**config.mk**
```make
export PLATFORM = ihp-sg13g2
export DESIGN_NAME = id_operand_stage
export DESIGN_NICKNAME = d
export VERILOG_FILES = /design/src/rtl/id_operand_stage.sv
export SDC_FILE = /design/constraint.sdc
export NUM_CORES = 1
export LEC_CHECK = 0
export ABC_AREA = 1
export BUFFER_PORTS_ARGS = -buffer_cell sg13g2_buf_2
export CORE_ASPECT_RATIO = 0.75
export CORE_MARGIN = 18
export CORE_UTILIZATION = 50
export DETAILED_ROUTE_END_ITERATION = 10
export PLACE_DENSITY = 0.81
export SLEW_MARGIN = 20
export SYNTH_ARGS = -nofsm -noshare
export SYNTH_HDL_FRONTEND = slang
export SYNTH_SLANG_ARGS = --single-unit
```
**constraint.sdc**
```tcl
create_clock -name clk -period 7.96 [get_ports clk]
set_clock_uncertainty 0.1 [all_clocks]
set_input_delay 0.398 -clock clk [delete_from_list [all_inputs] [get_ports clk]]
set_output_delay 0.398 -clock clk [all_outputs]
set_load 0.005 [all_outputs]
```
**src/rtl/id_operand_stage.sv**
```systemverilog
// ID-stage operand fetch and ID/EX pipeline register for the 5-stage LEGv8 pipeline.
// The stage drives both register file read ports and resolves MEM and WB forwarding
// in the same cycle. It flags EX-stage producers so the EX mux can bypass them.
// It also stalls the front end for one cycle on a load-use dependency.
module id_operand_stage #(
  parameter int DATA_W = 64,
  parameter int CTRL_W = 8
) (
  input  logic              clk,
  input  logic              reset,
  // IF/ID instruction and decoded control
  input  logic              id_valid,
  input  logic [31:0]       id_instr,
  input  logic [63:0]       id_pc,
  input  logic              id_reg2loc,
  input  logic              id_regwrite,
  input  logic              id_memread,
  input  logic [DATA_W-1:0] id_imm,
  input  logic [CTRL_W-1:0] id_ctrl,
  // register file read ports
  output logic [4:0]        rf_read_reg1,
  output logic [4:0]        rf_read_reg2,
  input  logic [DATA_W-1:0] rf_data1,
  input  logic [DATA_W-1:0] rf_data2,
  // EX/MEM writer
  input  logic              mem_regwrite,
  input  logic [4:0]        mem_rd,
  input  logic [DATA_W-1:0] mem_result,
  // MEM/WB writer (also the register file write port)
  input  logic              wb_regwrite,
  input  logic [4:0]        wb_rd,
  input  logic [DATA_W-1:0] wb_data,
  // hazard control
  input  logic              flush,
  output logic              stall,
  // ID/EX register
  output logic              ex_valid,
  output logic [63:0]       ex_pc,
  output logic [DATA_W-1:0] ex_op_a,
  output logic [DATA_W-1:0] ex_op_b,
  output logic [DATA_W-1:0] ex_imm,
  output logic [4:0]        ex_rd,
  output logic              ex_regwrite,
  output logic              ex_memread,
  output logic [CTRL_W-1:0] ex_ctrl,
  output logic              ex_fwd_a,
  output logic              ex_fwd_b
);

  // X31 reads as zero and is never a forwarding target.
  localparam logic [4:0] ZERO_REG = 5'd31;

  // Operand selection for one source register. XZR wins over any writer.
  // MEM beats WB because it holds the younger value. WB must be bypassed because
  // the register file only commits it on the coming edge.
  function automatic logic signed [DATA_W-1:0] fwd_operand(
    input logic [4:0]        src,
    input logic [DATA_W-1:0] rf_val,
    input logic              m_we,
    input logic [4:0]        m_rd,
    input logic [DATA_W-1:0] m_val,
    input logic              w_we,
    input logic [4:0]        w_rd,
    input logic [DATA_W-1:0] w_val
  );
    logic signed [DATA_W-1:0] res;
    res = $signed(rf_val);
    if (src == ZERO_REG) begin
      res = '0;
    end else if (m_we && (m_rd == src)) begin
      res = $signed(m_val);
    end else if (w_we && (w_rd == src)) begin
      res = $signed(w_val);
    end
    return res;
  endfunction

  // True when the instruction currently in EX will write register src.
  function automatic logic ex_depends(
    input logic [4:0] src,
    input logic       e_vld,
    input logic       e_we,
    input logic [4:0] e_rd
  );
    return e_vld && e_we && (e_rd == src) && (src != ZERO_REG);
  endfunction

  // ---------------- ID stage (combinational, p0) ----------------
  logic [4:0]               rn_p0;
  logic [4:0]               r2_p0;
  logic signed [DATA_W-1:0] op_a_p0;
  logic signed [DATA_W-1:0] op_b_p0;
  logic                     dep_a_p0;
  logic                     dep_b_p0;
  logic                     hazard_p0;
  logic                     capture_p0;
  logic                     unused_instr_bits;

  assign unused_instr_bits = ^{id_instr[31:21], id_instr[15:10]};

  // Decode source registers, fetch/forward operands and detect hazards.
  always_comb begin
    rn_p0     = id_instr[9:5];
    r2_p0     = id_reg2loc ? id_instr[4:0] : id_instr[20:16];
    op_a_p0   = fwd_operand(rn_p0, rf_data1, mem_regwrite, mem_rd, mem_result,
                            wb_regwrite, wb_rd, wb_data);
    op_b_p0   = fwd_operand(r2_p0, rf_data2, mem_regwrite, mem_rd, mem_result,
                            wb_regwrite, wb_rd, wb_data);
    dep_a_p0  = ex_depends(rn_p0, ex_valid, ex_regwrite, ex_rd);
    dep_b_p0  = ex_depends(r2_p0, ex_valid, ex_regwrite, ex_rd);
    // A load in EX cannot be bypassed yet; the consumer waits one cycle.
    hazard_p0 = id_valid && ex_valid && ex_memread && (dep_a_p0 || dep_b_p0);
    stall     = hazard_p0 && !flush;
    // Neither a flush nor a stall bubble lets the ID instruction into EX.
    capture_p0 = !flush && !hazard_p0;
  end

  assign rf_read_reg1 = rn_p0;
  assign rf_read_reg2 = r2_p0;

  // ---------------- ID/EX boundary (p1) ----------------
  // Control half of ID/EX: bubbles clear valid, write enables and bypass flags.
  always_ff @(posedge clk or posedge reset) begin
    if (reset) begin
      ex_valid    <= 1'b0;
      ex_regwrite <= 1'b0;
      ex_memread  <= 1'b0;
      ex_fwd_a    <= 1'b0;
      ex_fwd_b    <= 1'b0;
    end else if (!capture_p0) begin
      ex_valid    <= 1'b0;
      ex_regwrite <= 1'b0;
      ex_memread  <= 1'b0;
      ex_fwd_a    <= 1'b0;
      ex_fwd_b    <= 1'b0;
    end else begin
      ex_valid    <= id_valid;
      ex_regwrite <= id_regwrite && id_valid;
      ex_memread  <= id_memread && id_valid;
      // A load producer would have stalled, so any dependency here is an ALU result.
      ex_fwd_a    <= dep_a_p0 && id_valid;
      ex_fwd_b    <= dep_b_p0 && id_valid;
    end
  end

  // Data half of ID/EX: captured only on a real capture, held across bubbles.
  always_ff @(posedge clk or posedge reset) begin
    if (reset) begin
      ex_pc   <= '0;
      ex_op_a <= '0;
      ex_op_b <= '0;
      ex_imm  <= '0;
      ex_rd   <= '0;
      ex_ctrl <= '0;
    end else if (capture_p0) begin
      ex_pc   <= id_pc;
      ex_op_a <= op_a_p0;
      ex_op_b <= op_b_p0;
      ex_imm  <= id_imm;
      ex_rd   <= id_instr[4:0];
      ex_ctrl <= id_ctrl;
    end
  end

endmodule

```
==> impl_metrics.prom, run 1 <==
# TYPE chip_impl_metric gauge
chip_impl_info{name="run_status",value="complete, no violations"} 1
chip_impl_info{name="cell_type_with_the_highest_aggregate_area_in_the_netlist",value="sg13g2_dfrbpq_1"} 1
chip_impl_metric{name="cap_violations",unit=""} 0
chip_impl_metric{name="timing.critical_path.required",unit="ns"} 8.00
chip_impl_info{name="reg2reg_from",value="ex_rd[2]"} 1
chip_impl_metric{name="whs",unit="ns"} 0.189
chip_impl_metric{name="pre_cts_ws",unit="ns"} 4.61
chip_impl_metric{name="die_x",unit="um"} 321
chip_impl_metric{name="place.detailed.hpwl",unit="um"} 78100
chip_impl_info{name="dominant_cell_by_count_in_the_synthesized_netlist",value="sg13g2_nand2_1"} 1
chip_impl_info{name="synth_top_cells_by_area",value="sg13g2_dfrbpq_1 (44%), sg13g2_nand2_1 (21%), sg13g2_nand2_2 (6.4%)"} 1
chip_impl_metric{name="buffer_ports.inserted",unit=""} 710
chip_impl_metric{name="timing_limited_maximum_frequency",unit="MHz"} 317
chip_impl_info{name="ys.flop_type",value="sg13g2_dfrbpq_1"} 1
chip_impl_metric{name="final_util",unit="%"} 63.0
chip_impl_metric{name="synth-seq-area-share",unit="%"} 44.0
chip_impl_metric{name="cp.buffers_inverters",unit=""} 7
chip_impl_metric{name="global_route_wire_length_before_repair",unit="um"} 133000
chip_impl_metric{name="cts_resized",unit=""} 0
chip_impl_metric{name="net_count_synth",unit=""} 2577
chip_impl_metric{name="setup-violations-final",unit=""} 0
chip_impl_metric{name="critical_path.max_fanout",unit=""} 8
chip_impl_info{name="worstSetupPathType",value="primary input to flop"} 1
chip_impl_metric{name="die_area",unit="um^2"} 80300
chip_impl_info{name="crit_top_cell",value="sg13g2_buf_1"} 1
chip_impl_info{name="worst_hold_path_endpoint",value="ex_ctrl[7]"} 1
chip_impl_metric{name="via_per_inst",unit=""} 5.90
chip_impl_metric{name="relSlewSlack",unit="%"} 56.6
chip_impl_metric{name="tritoncts.num_buffers",unit=""} 44
chip_impl_metric{name="power_leakage",unit="nW"} 1660
chip_impl_metric{name="grt_start_max_net_pins",unit=""} 9
chip_impl_info{name="critical_path.endpoint_type",value="flop"} 1
chip_impl_metric{name="finalWeightedCongestion",unit=""} 0.605
chip_impl_metric{name="start_util",unit="%"} 50.6
chip_impl_metric{name="netlist-cell-type-count",unit=""} 29
chip_impl_metric{name="worst_ep_arrival_time",unit="ns"} 3.20
chip_impl_metric{name="final.setup.tns",unit="ns"} 0
chip_impl_metric{name="antenna_cells",unit=""} 0
chip_impl_metric{name="setup.reg_to_reg.worst_slack",unit="ns"} 5.13
chip_impl_info{name="rr_endpoint",value="ex_op_b[50]"} 1
chip_impl_info{name="startpoint_type",value="primary input"} 1
chip_impl_metric{name="die_y",unit="um"} 250
chip_impl_metric{name="core_box_area",unit="um^2"} 60300
chip_impl_metric{name="fin_cells",unit=""} 2984
chip_impl_info{name="synth.top_cells.by_count",value="sg13g2_nand2_1 (862), sg13g2_dfrbpq_1 (274), sg13g2_nand2_2 (178), sg13g2_nand3_1 (138), sg13g2_nor2b_1 (134)"} 1
chip_impl_metric{name="peakVddDrop",unit="mV"} 8.66
chip_impl_metric{name="post_drt_wl_per_cell",unit="um"} 30.9
chip_impl_metric{name="num_tap_cells",unit=""} 0
chip_impl_metric{name="nets",unit=""} 3423
chip_impl_metric{name="timing_max_transition_violations_final",unit=""} 0
chip_impl_metric{name="worstHoldPathCells",unit=""} 2
chip_impl_metric{name="syn_to_final_growth",unit="%"} 24.5
chip_impl_metric{name="post_synth_instance_area",unit="um^2"} 30500
chip_impl_metric{name="worst_r2r_path_depth",unit=""} 15
chip_impl_metric{name="power.density_cell_area",unit="nW/um^2"} 102
chip_impl_metric{name="ff_latch_area",unit="um^2"} 13400
chip_impl_metric{name="timing.final.hold_violations",unit=""} 0
chip_impl_metric{name="drt_wl_total",unit="um"} 92200
chip_impl_metric{name="grt_util_overall",unit="%"} 14.5
chip_impl_info{name="crit_path_top_delay_cell",value="sg13g2_nor4_1"} 1
chip_impl_info{name="critical_path.top_delay_family",value="simple AND/OR/NAND/NOR gates"} 1
chip_impl_info{name="cp_cell_sequence",value="buf_2, inv_1, nor2_1, nor4_1, nand2_1, buf_1, buf_1, buf_1, buf_1, buf_1, a21oi_1, nor2_1, nand2_1, nand2_1"} 1
chip_impl_metric{name="timing_worst_slew_pin_value",unit="ns"} 1.09
chip_impl_metric{name="insertion_delay",unit="ns"} 0.26
chip_impl_info{name="grt_setup_unrepaired",value="no"} 1
chip_impl_info{name="hold_startpoint",value="ex_ctrl[7]"} 1
chip_impl_metric{name="postCtsHoldBufs",unit=""} 0
chip_impl_metric{name="initial_antenna_violation_count",unit=""} 0
chip_impl_metric{name="synthDominantCellAreaShare",unit="%"} 44.0
chip_impl_metric{name="post_synthesis_instance_total",unit=""} 2134
chip_impl_metric{name="avgSynthCellArea",unit="um^2"} 14.3
chip_impl_metric{name="final_min_period_over_clock_period",unit="%"} 39.6
chip_impl_metric{name="dr_total_vias",unit=""} 17600
chip_impl_metric{name="worst_path_largest_cell_delay",unit="ns"} 0.85
chip_impl_info{name="clockRootBuffer",value="sg13g2_buf_16"} 1
chip_impl_metric{name="final.setup.worst_slack",unit="ns"} 4.81
chip_impl_info{name="worst_min_path_class",value="flop to flop"} 1
chip_impl_metric{name="floorplan.rows",unit=""} 56
chip_impl_metric{name="place_inst",unit=""} 2934
chip_impl_metric{name="clk_pin_slew_worst_paths",unit="ns"} 0.02
chip_impl_metric{name="number_of_global_route_vias_before_repair",unit=""} 17700
chip_impl_metric{name="detail_route.iter0.violations",unit=""} 1246
chip_impl_metric{name="grt.overflow.total",unit=""} 0
chip_impl_metric{name="post-cts-setup-buffers",unit=""} 0
chip_impl_metric{name="final.min_clock_period",unit="ns"} 3.15
chip_impl_metric{name="n_fill_cell",unit=""} 3178
chip_impl_metric{name="drt_first_pass_iters",unit=""} 4
chip_impl_metric{name="cts_max_path_buffers",unit=""} 3
chip_impl_metric{name="yosysWarnings",unit=""} 1
chip_impl_metric{name="cts_num_sinks",unit=""} 274
chip_impl_metric{name="io-pin-count",unit=""} 728
chip_impl_metric{name="synth_seq_cells",unit=""} 274
chip_impl_metric{name="h_tree_levels",unit=""} 3
chip_impl_metric{name="multiInputGateArea",unit="um^2"} 13900
chip_impl_metric{name="drc",unit=""} 0
chip_impl_metric{name="share_of_post_route_cells_with_drive_strength_above_1",unit="%"} 31.9
chip_impl_info{name="tritoncts_clock_tree",value="done"} 1
chip_impl_metric{name="number_of_nets_with_antenna_violations_after_routing",unit=""} 0
chip_impl_metric{name="fanout_violations",unit=""} 0
==> per-stage QoR <==
stage | total power [W] | cell area (um^2)
global placement | 0.00253 | 35700
global route | 0.00399 | 38000
finish | 0.00388 | 38000
floorplan | 0.00233 | 30500
CTS | 0.00388 | 38000
detailed placement | 0.00254 | 35700
==> worst max-delay path by stage <==
stage | from | endpoint | slack, ns | depth (start not counted)
after floorplan | reset | ex_ctrl[0] | 2.63 | 1
after global placement | id_instr[6] | ex_op_a[1] | 4.67 | 14
after detailed placement | id_instr[6] | ex_op_a[11] | 4.61 | 14
after CTS | id_instr[6] | ex_op_a[11] | 4.91 | 14
after global routing | id_instr[6] | ex_op_a[13] | 4.70 | 14
final | id_instr[6] | ex_op_a[12] | 4.81 | 14
==> per-layer routing <==
layer   vias up  track usage, %  routed length (um)
Metal2     8232            36.4               47500
Metal4        2            1.58                6530
Metal3      795            21.8               38100
Metal1     8583               -                   -
Metal5        -               0                   7
==> layout by cell type (no fill, tap or decap), types with 2 or more instances in the layout <==
master           Yosys  final
sg13g2_dfrbpq_1    274    274
sg13g2_nand2_2     178    178
sg13g2_nor2b_2       4      4
sg13g2_nand2b_1      3      3
sg13g2_nor3_1       67     67
sg13g2_nand3_1     138    138
sg13g2_buf_16       25     50
sg13g2_nor4_1        2      2
sg13g2_buf_1        18    255
sg13g2_a21oi_1      64     64
sg13g2_nor2b_1     134    134
sg13g2_nor2_1      131    131
sg13g2_inv_1        14     14
sg13g2_xor2_1        8      8
sg13g2_buf_2        41    710
sg13g2_nor2_2        5      5
sg13g2_o21ai_1      68     68
sg13g2_nand2b_2      2      2
sg13g2_nand2_1     862    862
sg13g2_xnor2_1       8      8
==> worst reg2reg max path, stage by stage (launching register included) <==
cell and delay (ns):
sg13g2_dfrbpq_1 0.23, sg13g2_xor2_1 0.12, sg13g2_nor4_1 0.17, sg13g2_nand2_1 0.16, sg13g2_nand2_2 0.09, sg13g2_nand2_2 0.06, sg13g2_nand2b_2 0.07, sg13g2_buf_1 0.21
sg13g2_buf_1 0.28, sg13g2_buf_1 0.24, sg13g2_buf_1 0.20, sg13g2_buf_1 0.21, sg13g2_buf_1 0.19, sg13g2_buf_1 0.22, sg13g2_nand2_1 0.08, sg13g2_nand2_1 0.06
==> power breakdown <==
| group | internal [W] | switching [W] | total [W] |
|---|---|---|---|
| Combinational | 0.000216 | 0.000263 | 0.000479 |
| Clock | 0.000913 | 0.000429 | 0.00134 |
| Sequential | 0.00200 | 0.0000625 | 0.00206 |
==> final cells by class <==
| type | count | share of cell area (%) |
|---|---|---|
| clock buffer | 50 | 5.97 |
| inverter | 15 | 0.248 |
| multi-input combinational | 1680 | 36.6 |
| sequential | 274 | 35.3 |
| timing repair buffer | 965 | 21.8 |
==> logic make-up (layout without fill, tap and decap cells) <==
group	after synthesis	in the layout	share of synthesized area, %
buf+inv	180	1030	10.4
xor+xnor	16	16	0.762
flops	274	274	44.0
simple gates	1530	1530	40.8
compound gates	134	134	4.01
==> sequential cells by signal (all words and copies together), names as in the netlist <==
signal       count
ex_valid         1
ex_ctrl          8
ex_op_a         64
ex_memread       1
ex_rd            5
ex_fwd_b         1
ex_fwd_a         1
ex_pc           64
ex_imm          64
ex_regwrite      1
ex_op_b         64
No activity file was read; power rests on OpenSTA's default activity.
==> run 2: changes to the inputs <==
clock period = 3 ns   (was 7.96 ns; I/O delays follow)
==> run 2 against run 1 <==
Compared with the run above:
- setup slack lost 4.0 ns
- non-clock buffer count grew 174
- clock power grew to 2.7 times the previous value
- via count grew 7.8%
- critical endpoint is now ex_op_b[25]
- cell area grew 6.9%
- cell count grew 5.8%
==> impl_metrics.prom, run 2 (synthesis gave the netlist of run 1 again) <==
# TYPE chip_impl_metric gauge
chip_impl_info{name="run_status",value="complete, no violations"} 1
chip_impl_metric{name="post-cts-setup-buffers",unit=""} 0
chip_impl_info{name="hold_startpoint",value="rf_data1[59]"} 1
chip_impl_info{name="critical_path.endpoint_type",value="flop"} 1
chip_impl_metric{name="nets",unit=""} 3597
chip_impl_metric{name="post_drt_wl_per_cell",unit="um"} 31.8
chip_impl_metric{name="critical_path.max_fanout",unit=""} 8
chip_impl_metric{name="grt_start_max_net_pins",unit=""} 9
chip_impl_metric{name="io-pin-count",unit=""} 728
chip_impl_metric{name="dr_total_vias",unit=""} 19000
chip_impl_metric{name="syn_to_final_growth",unit="%"} 33.1
chip_impl_metric{name="clk_pin_slew_worst_paths",unit="ns"} 0.03
chip_impl_metric{name="grt.overflow.total",unit=""} 0
chip_impl_metric{name="timing.final.hold_violations",unit=""} 0
chip_impl_metric{name="detail_route.iter0.violations",unit=""} 1803
chip_impl_metric{name="number_of_nets_with_antenna_violations_after_routing",unit=""} 0
chip_impl_info{name="startpoint_type",value="primary input"} 1
chip_impl_metric{name="final.setup.worst_slack",unit="ns"} 0.766
chip_impl_metric{name="cts_resized",unit=""} 0
chip_impl_metric{name="grt_util_overall",unit="%"} 15.8
chip_impl_metric{name="fanout_violations",unit=""} 0
chip_impl_info{name="clockRootBuffer",value="sg13g2_buf_16"} 1
chip_impl_info{name="timing.critical_path.from",value="id_instr[0]"} 1
chip_impl_metric{name="setup-violations-final",unit=""} 0
chip_impl_metric{name="peakVddDrop",unit="mV"} 7.24
chip_impl_metric{name="floorplan.rows",unit=""} 56
chip_impl_metric{name="setup.reg_to_reg.worst_slack",unit="ns"} 1.00
chip_impl_metric{name="grt_util_metal2",unit="%"} 40.8
chip_impl_metric{name="buffer_ports.inserted",unit=""} 710
chip_impl_metric{name="finalWeightedCongestion",unit=""} 0.611
chip_impl_metric{name="n_fill_cell",unit=""} 2927
chip_impl_info{name="crit_path_top_delay_cell",value="sg13g2_dlygate4sd3_1"} 1
chip_impl_metric{name="start_util",unit="%"} 50.6
chip_impl_info{name="final_cell_mix",value="sg13g2_nand2_1 (862), sg13g2_buf_2 (722), sg13g2_dfrbpq_1 (274), sg13g2_buf_1 (271), sg13g2_nand2_2 (178)"} 1
chip_impl_info{name="worstSetupPathType",value="primary input to flop"} 1
chip_impl_metric{name="cap_violations",unit=""} 0
chip_impl_metric{name="timing_max_transition_violations_final",unit=""} 0
chip_impl_info{name="cp_cell_sequence",value="dlygate4sd3_1, buf_2, nand2_2, nand2_2, nand3_1, nor2_2, nor2_2, nand2_2, nand2_2, a21oi_2, buf_2, buf_2, buf_2, buf_1, nand2_1, nand2_1"} 1
chip_impl_metric{name="final.setup.tns",unit="ns"} 0
chip_impl_metric{name="power.density_cell_area",unit="nW/um^2"} 259
chip_impl_metric{name="cts_max_path_buffers",unit=""} 3
chip_impl_metric{name="drt_wl_total",unit="um"} 101000
chip_impl_info{name="grt_setup_unrepaired",value="no"} 1
chip_impl_info{name="worst_min_path_class",value="primary input to flop"} 1
chip_impl_metric{name="postCtsHoldBufs",unit=""} 146
chip_impl_info{name="reg2reg_from",value="ex_rd[2]"} 1
chip_impl_metric{name="initial_antenna_violation_count",unit=""} 0
chip_impl_info{name="layout_commonest_cell",value="sg13g2_nand2_1"} 1
chip_impl_metric{name="die_x",unit="um"} 321
chip_impl_info{name="critical_path.top_delay_family",value="buffers and inverters"} 1
chip_impl_metric{name="global_route_wire_length_before_repair",unit="um"} 144000
chip_impl_metric{name="tritoncts.num_buffers",unit=""} 44
chip_impl_metric{name="via_per_inst",unit=""} 6.01
chip_impl_metric{name="worst_ep_arrival_time",unit="ns"} 2.28
chip_impl_metric{name="final.min_clock_period",unit="ns"} 2.23
chip_impl_metric{name="power_leakage",unit="nW"} 1570
chip_impl_metric{name="share_of_post_route_cells_with_drive_strength_above_1",unit="%"} 30.6
chip_impl_metric{name="insertion_delay",unit="ns"} 0.26
chip_impl_metric{name="timing_worst_slew_pin_value",unit="ns"} 0.341
chip_impl_metric{name="grt_use_metal4",unit="%"} 2.16
chip_impl_info{name="tritoncts_clock_tree",value="done"} 1
chip_impl_metric{name="use_metal3",unit="%"} 22.3
chip_impl_metric{name="timing.critical_path.required",unit="ns"} 3.05
chip_impl_metric{name="num_tap_cells",unit=""} 0
chip_impl_metric{name="final_util",unit="%"} 67.4
chip_impl_info{name="worst_hold_path_endpoint",value="ex_op_a[59]"} 1
chip_impl_metric{name="cts_num_sinks",unit=""} 274
chip_impl_metric{name="worst_path_largest_cell_delay",unit="ns"} 0.35
chip_impl_metric{name="worst_r2r_path_depth",unit=""} 12
chip_impl_metric{name="die_area",unit="um^2"} 80300
chip_impl_metric{name="relSlewSlack",unit="%"} 86.4
chip_impl_metric{name="pre_cts_ws",unit="ns"} 0.773
chip_impl_metric{name="die_y",unit="um"} 250
chip_impl_info{name="rr_endpoint",value="ex_imm[44]"} 1
chip_impl_info{name="most_crowded_layer_gr",value="Metal2"} 1
chip_impl_metric{name="timing_limited_maximum_frequency",unit="MHz"} 448
chip_impl_metric{name="cp.buffers_inverters",unit=""} 6
chip_impl_metric{name="drc",unit=""} 0
chip_impl_metric{name="number_of_global_route_vias_before_repair",unit=""} 18400
chip_impl_metric{name="worstHoldPathCells",unit=""} 5
chip_impl_metric{name="antenna_cells",unit=""} 0
chip_impl_metric{name="core_box_area",unit="um^2"} 60300
chip_impl_metric{name="h_tree_levels",unit=""} 3
chip_impl_metric{name="place.detailed.hpwl",unit="um"} 79200
chip_impl_metric{name="drt_first_pass_iters",unit=""} 7
chip_impl_metric{name="final_min_period_over_clock_period",unit="%"} 74.5
-- run 2: cell types whose count changed in the layout (fill, tap and decap cells not counted) --
cell and change:
sg13g2_buf_2 +12, sg13g2_dlygate4sd3_1 +146, sg13g2_buf_1 +16, sg13g2_inv_1 -1, sg13g2_inv_2 +1
-- run 2: worst reg2reg max path: cells and delay by family, from the launching register on --
family,cells,stage delay [ns]
buf+inv,4,0.74
simple gates,7,0.71
flops,1,0.23
xor+xnor,1,0.12
-- run 2: layout make-up --
| type | count | area (um^2) | share of cell area (%) |
|---|---|---|---|
| Sequential cell | 274 | 13400 | 33.1 |
| Inverter | 15 | 96.2 | 0.237 |
| Multi-Input combinational cell | 1680 | 13900 | 34.3 |
| Timing Repair Buffer | 1139 | 10900 | 26.9 |
| Clock buffer | 50 | 2270 | 5.59 |
-- run 2: through the flow --
| stage | instance area [um^2] | hold WS (ns) | total power, W | instances |
|---|---|---|---|---|
| 2_1_floorplan | 30500 | 0.147 | 0.00614 | 2134 |
| 3_3_place_gp | 35900 | 0.181 | 0.00672 | 2962 |
| 3_5_place_dp | 35900 | 0.183 | 0.00676 | 2962 |
| 4_1_cts | 40600 | 0.00652 | 0.0105 | 3158 |
| 5_1_grt | 40600 | 0.0307 | 0.0108 | 3158 |
| 6_report | 40600 | 0.0501 | 0.0105 | 3158 |
-- run 2: metal layers --
metal	share of wire (%)	wire length, um
Metal3	39	39700
Metal4	9.0	9040
Metal5	0.12	119
Metal2	51	51700
-- run 2: worst max-delay path by stage --
stage | endpoint | depth (start not counted)
after floorplan | ex_ctrl[0] | 1
after global placement | ex_op_b[24] | 15
after detailed placement | ex_op_b[25] | 16
after CTS | ex_op_b[25] | 16
after global routing | ex_op_b[25] | 16
final | ex_op_b[25] | 16
-- run 2: power by group --
group / internal [W] / switching (W)
registers: 0.00530 / 0.000173
clock network: 0.00242 / 0.00120
logic: 0.000680 / 0.000747
==> run 3: changes to the inputs <==
ABC_AREA = 0   (was 1)
CORE_UTILIZATION = 44   (was 50)
PLACE_DENSITY = 0.79   (was 0.81)
clock period = 1.9 ns   (was 3 ns; I/O delays follow)
==> run 3 against run 2 <==
Compared with the run above:
- first-iteration DRC count down 22%
- register-to-register slack worse by 0.89 ns
- clock power up 48%
- synthesized area down 17%
- wire length down 1.3%
- total power up 57%
- cell count down 21%
- largest cell class is now non-clock buffers
- largest power group unchanged
==> impl_metrics.prom, run 3 <==
# TYPE chip_impl_metric gauge
chip_impl_info{name="startpoint_type",value="primary input"} 1
chip_impl_metric{name="finalWeightedCongestion",unit=""} 0.638
chip_impl_metric{name="nets",unit=""} 2932
chip_impl_metric{name="timing.critical_path.required",unit="ns"} 1.99
chip_impl_metric{name="core_box_area",unit="um^2"} 56400
chip_impl_metric{name="avgSynthCellArea",unit="um^2"} 20.5
chip_impl_metric{name="yosysWarnings",unit=""} 1
chip_impl_metric{name="relSlewSlack",unit="%"} 87.0
chip_impl_metric{name="buffer_ports.inserted",unit=""} 710
chip_impl_metric{name="n_fill_cell",unit=""} 2085
chip_impl_metric{name="h_tree_levels",unit=""} 3
chip_impl_metric{name="io-pin-count",unit=""} 728
chip_impl_metric{name="cts_max_path_buffers",unit=""} 3
chip_impl_info{name="ys.flop_type",value="sg13g2_dfrbpq_1"} 1
chip_impl_metric{name="total_switching_power",unit="W"} 0.00319
chip_impl_metric{name="place.detailed.hpwl",unit="um"} 66800
chip_impl_metric{name="peakVddDrop",unit="mV"} 7.66
chip_impl_metric{name="via_per_inst",unit=""} 6.42
chip_impl_metric{name="final.min_clock_period",unit="ns"} 1.87
chip_impl_info{name="final_cell_mix",value="sg13g2_buf_2 (758), sg13g2_dlygate4sd3_1 (380), sg13g2_dfrbpq_1 (274), sg13g2_mux2_1 (270), sg13g2_buf_1 (140)"} 1
chip_impl_info{name="worst_min_path_class",value="primary input to flop"} 1
chip_impl_info{name="synth.top_cells.by_count",value="sg13g2_dfrbpq_1 (274), sg13g2_mux2_1 (274), sg13g2_nand2_1 (132), sg13g2_a21oi_1 (130), sg13g2_and2_1 (70)"} 1
chip_impl_metric{name="detail_route.iter0.violations",unit=""} 1399
chip_impl_metric{name="insertion_delay",unit="ns"} 0.31
chip_impl_metric{name="netlist-cell-type-count",unit=""} 27
chip_impl_metric{name="net_count_synth",unit=""} 1678
chip_impl_metric{name="final_min_period_over_clock_period",unit="%"} 98.5
chip_impl_metric{name="timing_limited_maximum_frequency",unit="MHz"} 534
chip_impl_metric{name="num_tap_cells",unit=""} 0
chip_impl_metric{name="initial_antenna_violation_count",unit=""} 0
chip_impl_info{name="hold_startpoint",value="mem_result[14]"} 1
chip_impl_info{name="cell_type_with_the_highest_aggregate_area_in_the_netlist",value="sg13g2_dfrbpq_1"} 1
chip_impl_metric{name="switching_share",unit="%"} 19.3
chip_impl_info{name="critical_path.endpoint_type",value="flop"} 1
chip_impl_metric{name="fin_cells",unit=""} 2493
chip_impl_metric{name="cts_num_sinks",unit=""} 274
chip_impl_metric{name="drt_wl_total",unit="um"} 99200
chip_impl_metric{name="power.density_cell_area",unit="nW/um^2"} 406
chip_impl_metric{name="drt_first_pass_iters",unit=""} 4
chip_impl_metric{name="die_x",unit="um"} 313
chip_impl_metric{name="worst_path_largest_cell_delay",unit="ns"} 0.40
chip_impl_metric{name="place_inst",unit=""} 2059
chip_impl_metric{name="setup-violations-final",unit=""} 0
chip_impl_metric{name="pwr-share-comb",unit="%"} 15.6
chip_impl_metric{name="antenna_cells",unit=""} 0
chip_impl_info{name="crit_path_top_delay_cell",value="sg13g2_dlygate4sd3_1"} 1
chip_impl_metric{name="post_synthesis_instance_total",unit=""} 1235
chip_impl_metric{name="timing_worst_slew_pin_value",unit="ns"} 0.325
chip_impl_metric{name="die_area",unit="um^2"} 76200
chip_impl_info{name="reg2reg_from",value="ex_rd[1]"} 1
chip_impl_metric{name="global_route_wire_length_before_repair",unit="um"} 138000
chip_impl_metric{name="drc",unit=""} 0
chip_impl_metric{name="dr_total_vias",unit=""} 16000
chip_impl_metric{name="grt_util_overall",unit="%"} 16.2
chip_impl_metric{name="cap_violations",unit=""} 0
chip_impl_info{name="run_status",value="complete, no violations"} 1
chip_impl_info{name="cp_cell_sequence",value="buf_2, buf_8, mux2_2, xor2_1, nor4_2, and3_1, buf_8, buf_2, mux2_1, dlygate4sd3_1, a21o_1"} 1
chip_impl_metric{name="start_util",unit="%"} 44.8
chip_impl_metric{name="floorplan.rows",unit=""} 54
chip_impl_metric{name="synth-seq-area-share",unit="%"} 53.1
chip_impl_info{name="synth_top_cells_by_area",value="sg13g2_dfrbpq_1 (53%), sg13g2_mux2_1 (20%), sg13g2_a21oi_1 (4.7%)"} 1
chip_impl_metric{name="tritoncts.num_buffers",unit=""} 44
chip_impl_metric{name="timing.final.hold_violations",unit=""} 0
chip_impl_metric{name="seqPwrFrac",unit="%"} 52.1
chip_impl_info{name="layout_commonest_cell",value="sg13g2_buf_2"} 1
chip_impl_metric{name="clk_pin_slew_worst_paths",unit="ns"} 0.03
chip_impl_metric{name="setup.reg_to_reg.worst_slack",unit="ns"} 0.11
chip_impl_metric{name="number_of_global_route_vias_before_repair",unit=""} 15600
chip_impl_metric{name="power_leakage",unit="nW"} 1470
chip_impl_metric{name="final_util",unit="%"} 72.3
chip_impl_metric{name="fanout_violations",unit=""} 0
chip_impl_metric{name="critical_path.max_fanout",unit=""} 8
chip_impl_metric{name="worst_ep_arrival_time",unit="ns"} 1.96
chip_impl_info{name="tritoncts_clock_tree",value="done"} 1
chip_impl_metric{name="share_of_post_route_cells_with_drive_strength_above_1",unit="%"} 34.1
chip_impl_metric{name="grt.overflow.total",unit=""} 0
chip_impl_metric{name="cell_internal_pwr",unit="W"} 0.0134
chip_impl_metric{name="synth_seq_cells",unit=""} 274
chip_impl_metric{name="number_of_nets_with_antenna_violations_after_routing",unit=""} 0
chip_impl_metric{name="syn_to_final_growth",unit="%"} 61.2
chip_impl_metric{name="grt_start_max_net_pins",unit=""} 9
chip_impl_info{name="worstSetupPathType",value="primary input to flop"} 1
chip_impl_info{name="clockRootBuffer",value="sg13g2_buf_8"} 1
chip_impl_metric{name="synthDominantCellAreaShare",unit="%"} 53.1
chip_impl_info{name="timing.critical_path.from",value="id_reg2loc"} 1
chip_impl_info{name="worst_hold_path_endpoint",value="ex_op_a[14]"} 1
chip_impl_info{name="rr_endpoint",value="ex_op_b[31]"} 1
chip_impl_metric{name="die_y",unit="um"} 244
chip_impl_metric{name="post_drt_wl_per_cell",unit="um"} 39.8
chip_impl_metric{name="worstHoldPathCells",unit=""} 3
chip_impl_metric{name="post_synth_instance_area",unit="um^2"} 25300
chip_impl_metric{name="timing_max_transition_violations_final",unit=""} 0
chip_impl_metric{name="worst_r2r_path_depth",unit=""} 9
chip_impl_metric{name="clkPwrFrac",unit="%"} 32.3
==> run 3: cell type report <==
| cell class | count | area, um^2 | area share [%] |
|---|---|---|---|
| Multi-Input combinational cell | 858 | 10500 | 25.8 |
| Inverter | 2 | 16.3 | 0.0400 |
| Timing Repair Buffer | 1309 | 14800 | 36.2 |
| Sequential cell | 274 | 13400 | 32.9 |
| Clock buffer | 50 | 2070 | 5.08 |
==> run 3: worst max-delay path: cells and delay by family <==
kind	cells	cell delay, ns
mux	2	0.42
xor+xnor	1	0.13
buf+inv	5	0.86
compound gates	1	0.13
simple gates	2	0.31
==> run 3: worst max path at each step <==
| stage | endpoint | slack [ns] | depth (start not counted) |
|---|---|---|---|
| 2_1_floorplan | ex_ctrl[0] | 0.30 | 1 |
| 3_3_place_gp | ex_op_b[23] | -0.02 | 11 |
| 3_5_place_dp | ex_op_b[13] | -0.15 | 14 |
| 4_1_cts | ex_imm[32] | 0.03 | 10 |
| 5_1_grt | ex_op_b[13] | -0.007 | 12 |
| 6_report | ex_op_b[2] | 0.03 | 11 |
==> run 3: timing repair <==
action                                  in CTS  in global routing
gates resized for setup                      0                 19
endpoints found under the setup margin       0                105
endpoints found under the hold margin      273                  1
hold buffers                               380                  1
setup buffers                                0                  3
==> run 3: through the flow <==
| stage | setup TNS, ns | worst slack, ns | hold WS, ns | total power (W) | cell area (um^2) |
|---|---|---|---|---|---|
| 4_1_cts | 0 | 0.0346 | 0.00153 | 0.0163 | 40700 |
| 5_1_grt | -0.00787 | -0.00673 | -0.0000532 | 0.0169 | 40800 |
| 3_3_place_gp | -0.130 | -0.0210 | 0.156 | 0.0105 | 32400 |
| 3_5_place_dp | -3.48 | -0.149 | 0.151 | 0.0106 | 32400 |
| 6_report | 0 | 0.0279 | 0.0146 | 0.0166 | 40800 |
| 2_1_floorplan | 0 | 0.297 | 0.0815 | 0.00945 | 25300 |
==> run 3: metal layers <==
metal	share of wire [%]	vias up	global-route usage [%]	wire length [um]
Metal1	-	7003	-	-
Metal2	53	7864	43.9	52700
Metal3	37	1118	21.6	37000
Metal4	9.5	18	2.15	9400
Metal5	0.14	-	0.0403	137
==> run 3: power groups by stage <==
stage               Clock, W  Combinational, W  Sequential (W)
floorplan                  0          0.000822         0.00863
global placement           0           0.00187         0.00863
detailed placement         0           0.00191         0.00865
CTS                  0.00523           0.00245         0.00861
global route         0.00554           0.00272         0.00867
finish               0.00535           0.00258         0.00864
==> run 3: cells by family after synthesis <==
family                    share of synthesized area (%)
buffers and inverters                              5.49
DFF                                                53.1
xor gates and xnor gates                           1.72
and+or+nand+nor                                    9.70
muxes                                              19.7
AOI/OAI and AO/OA                                  10.4
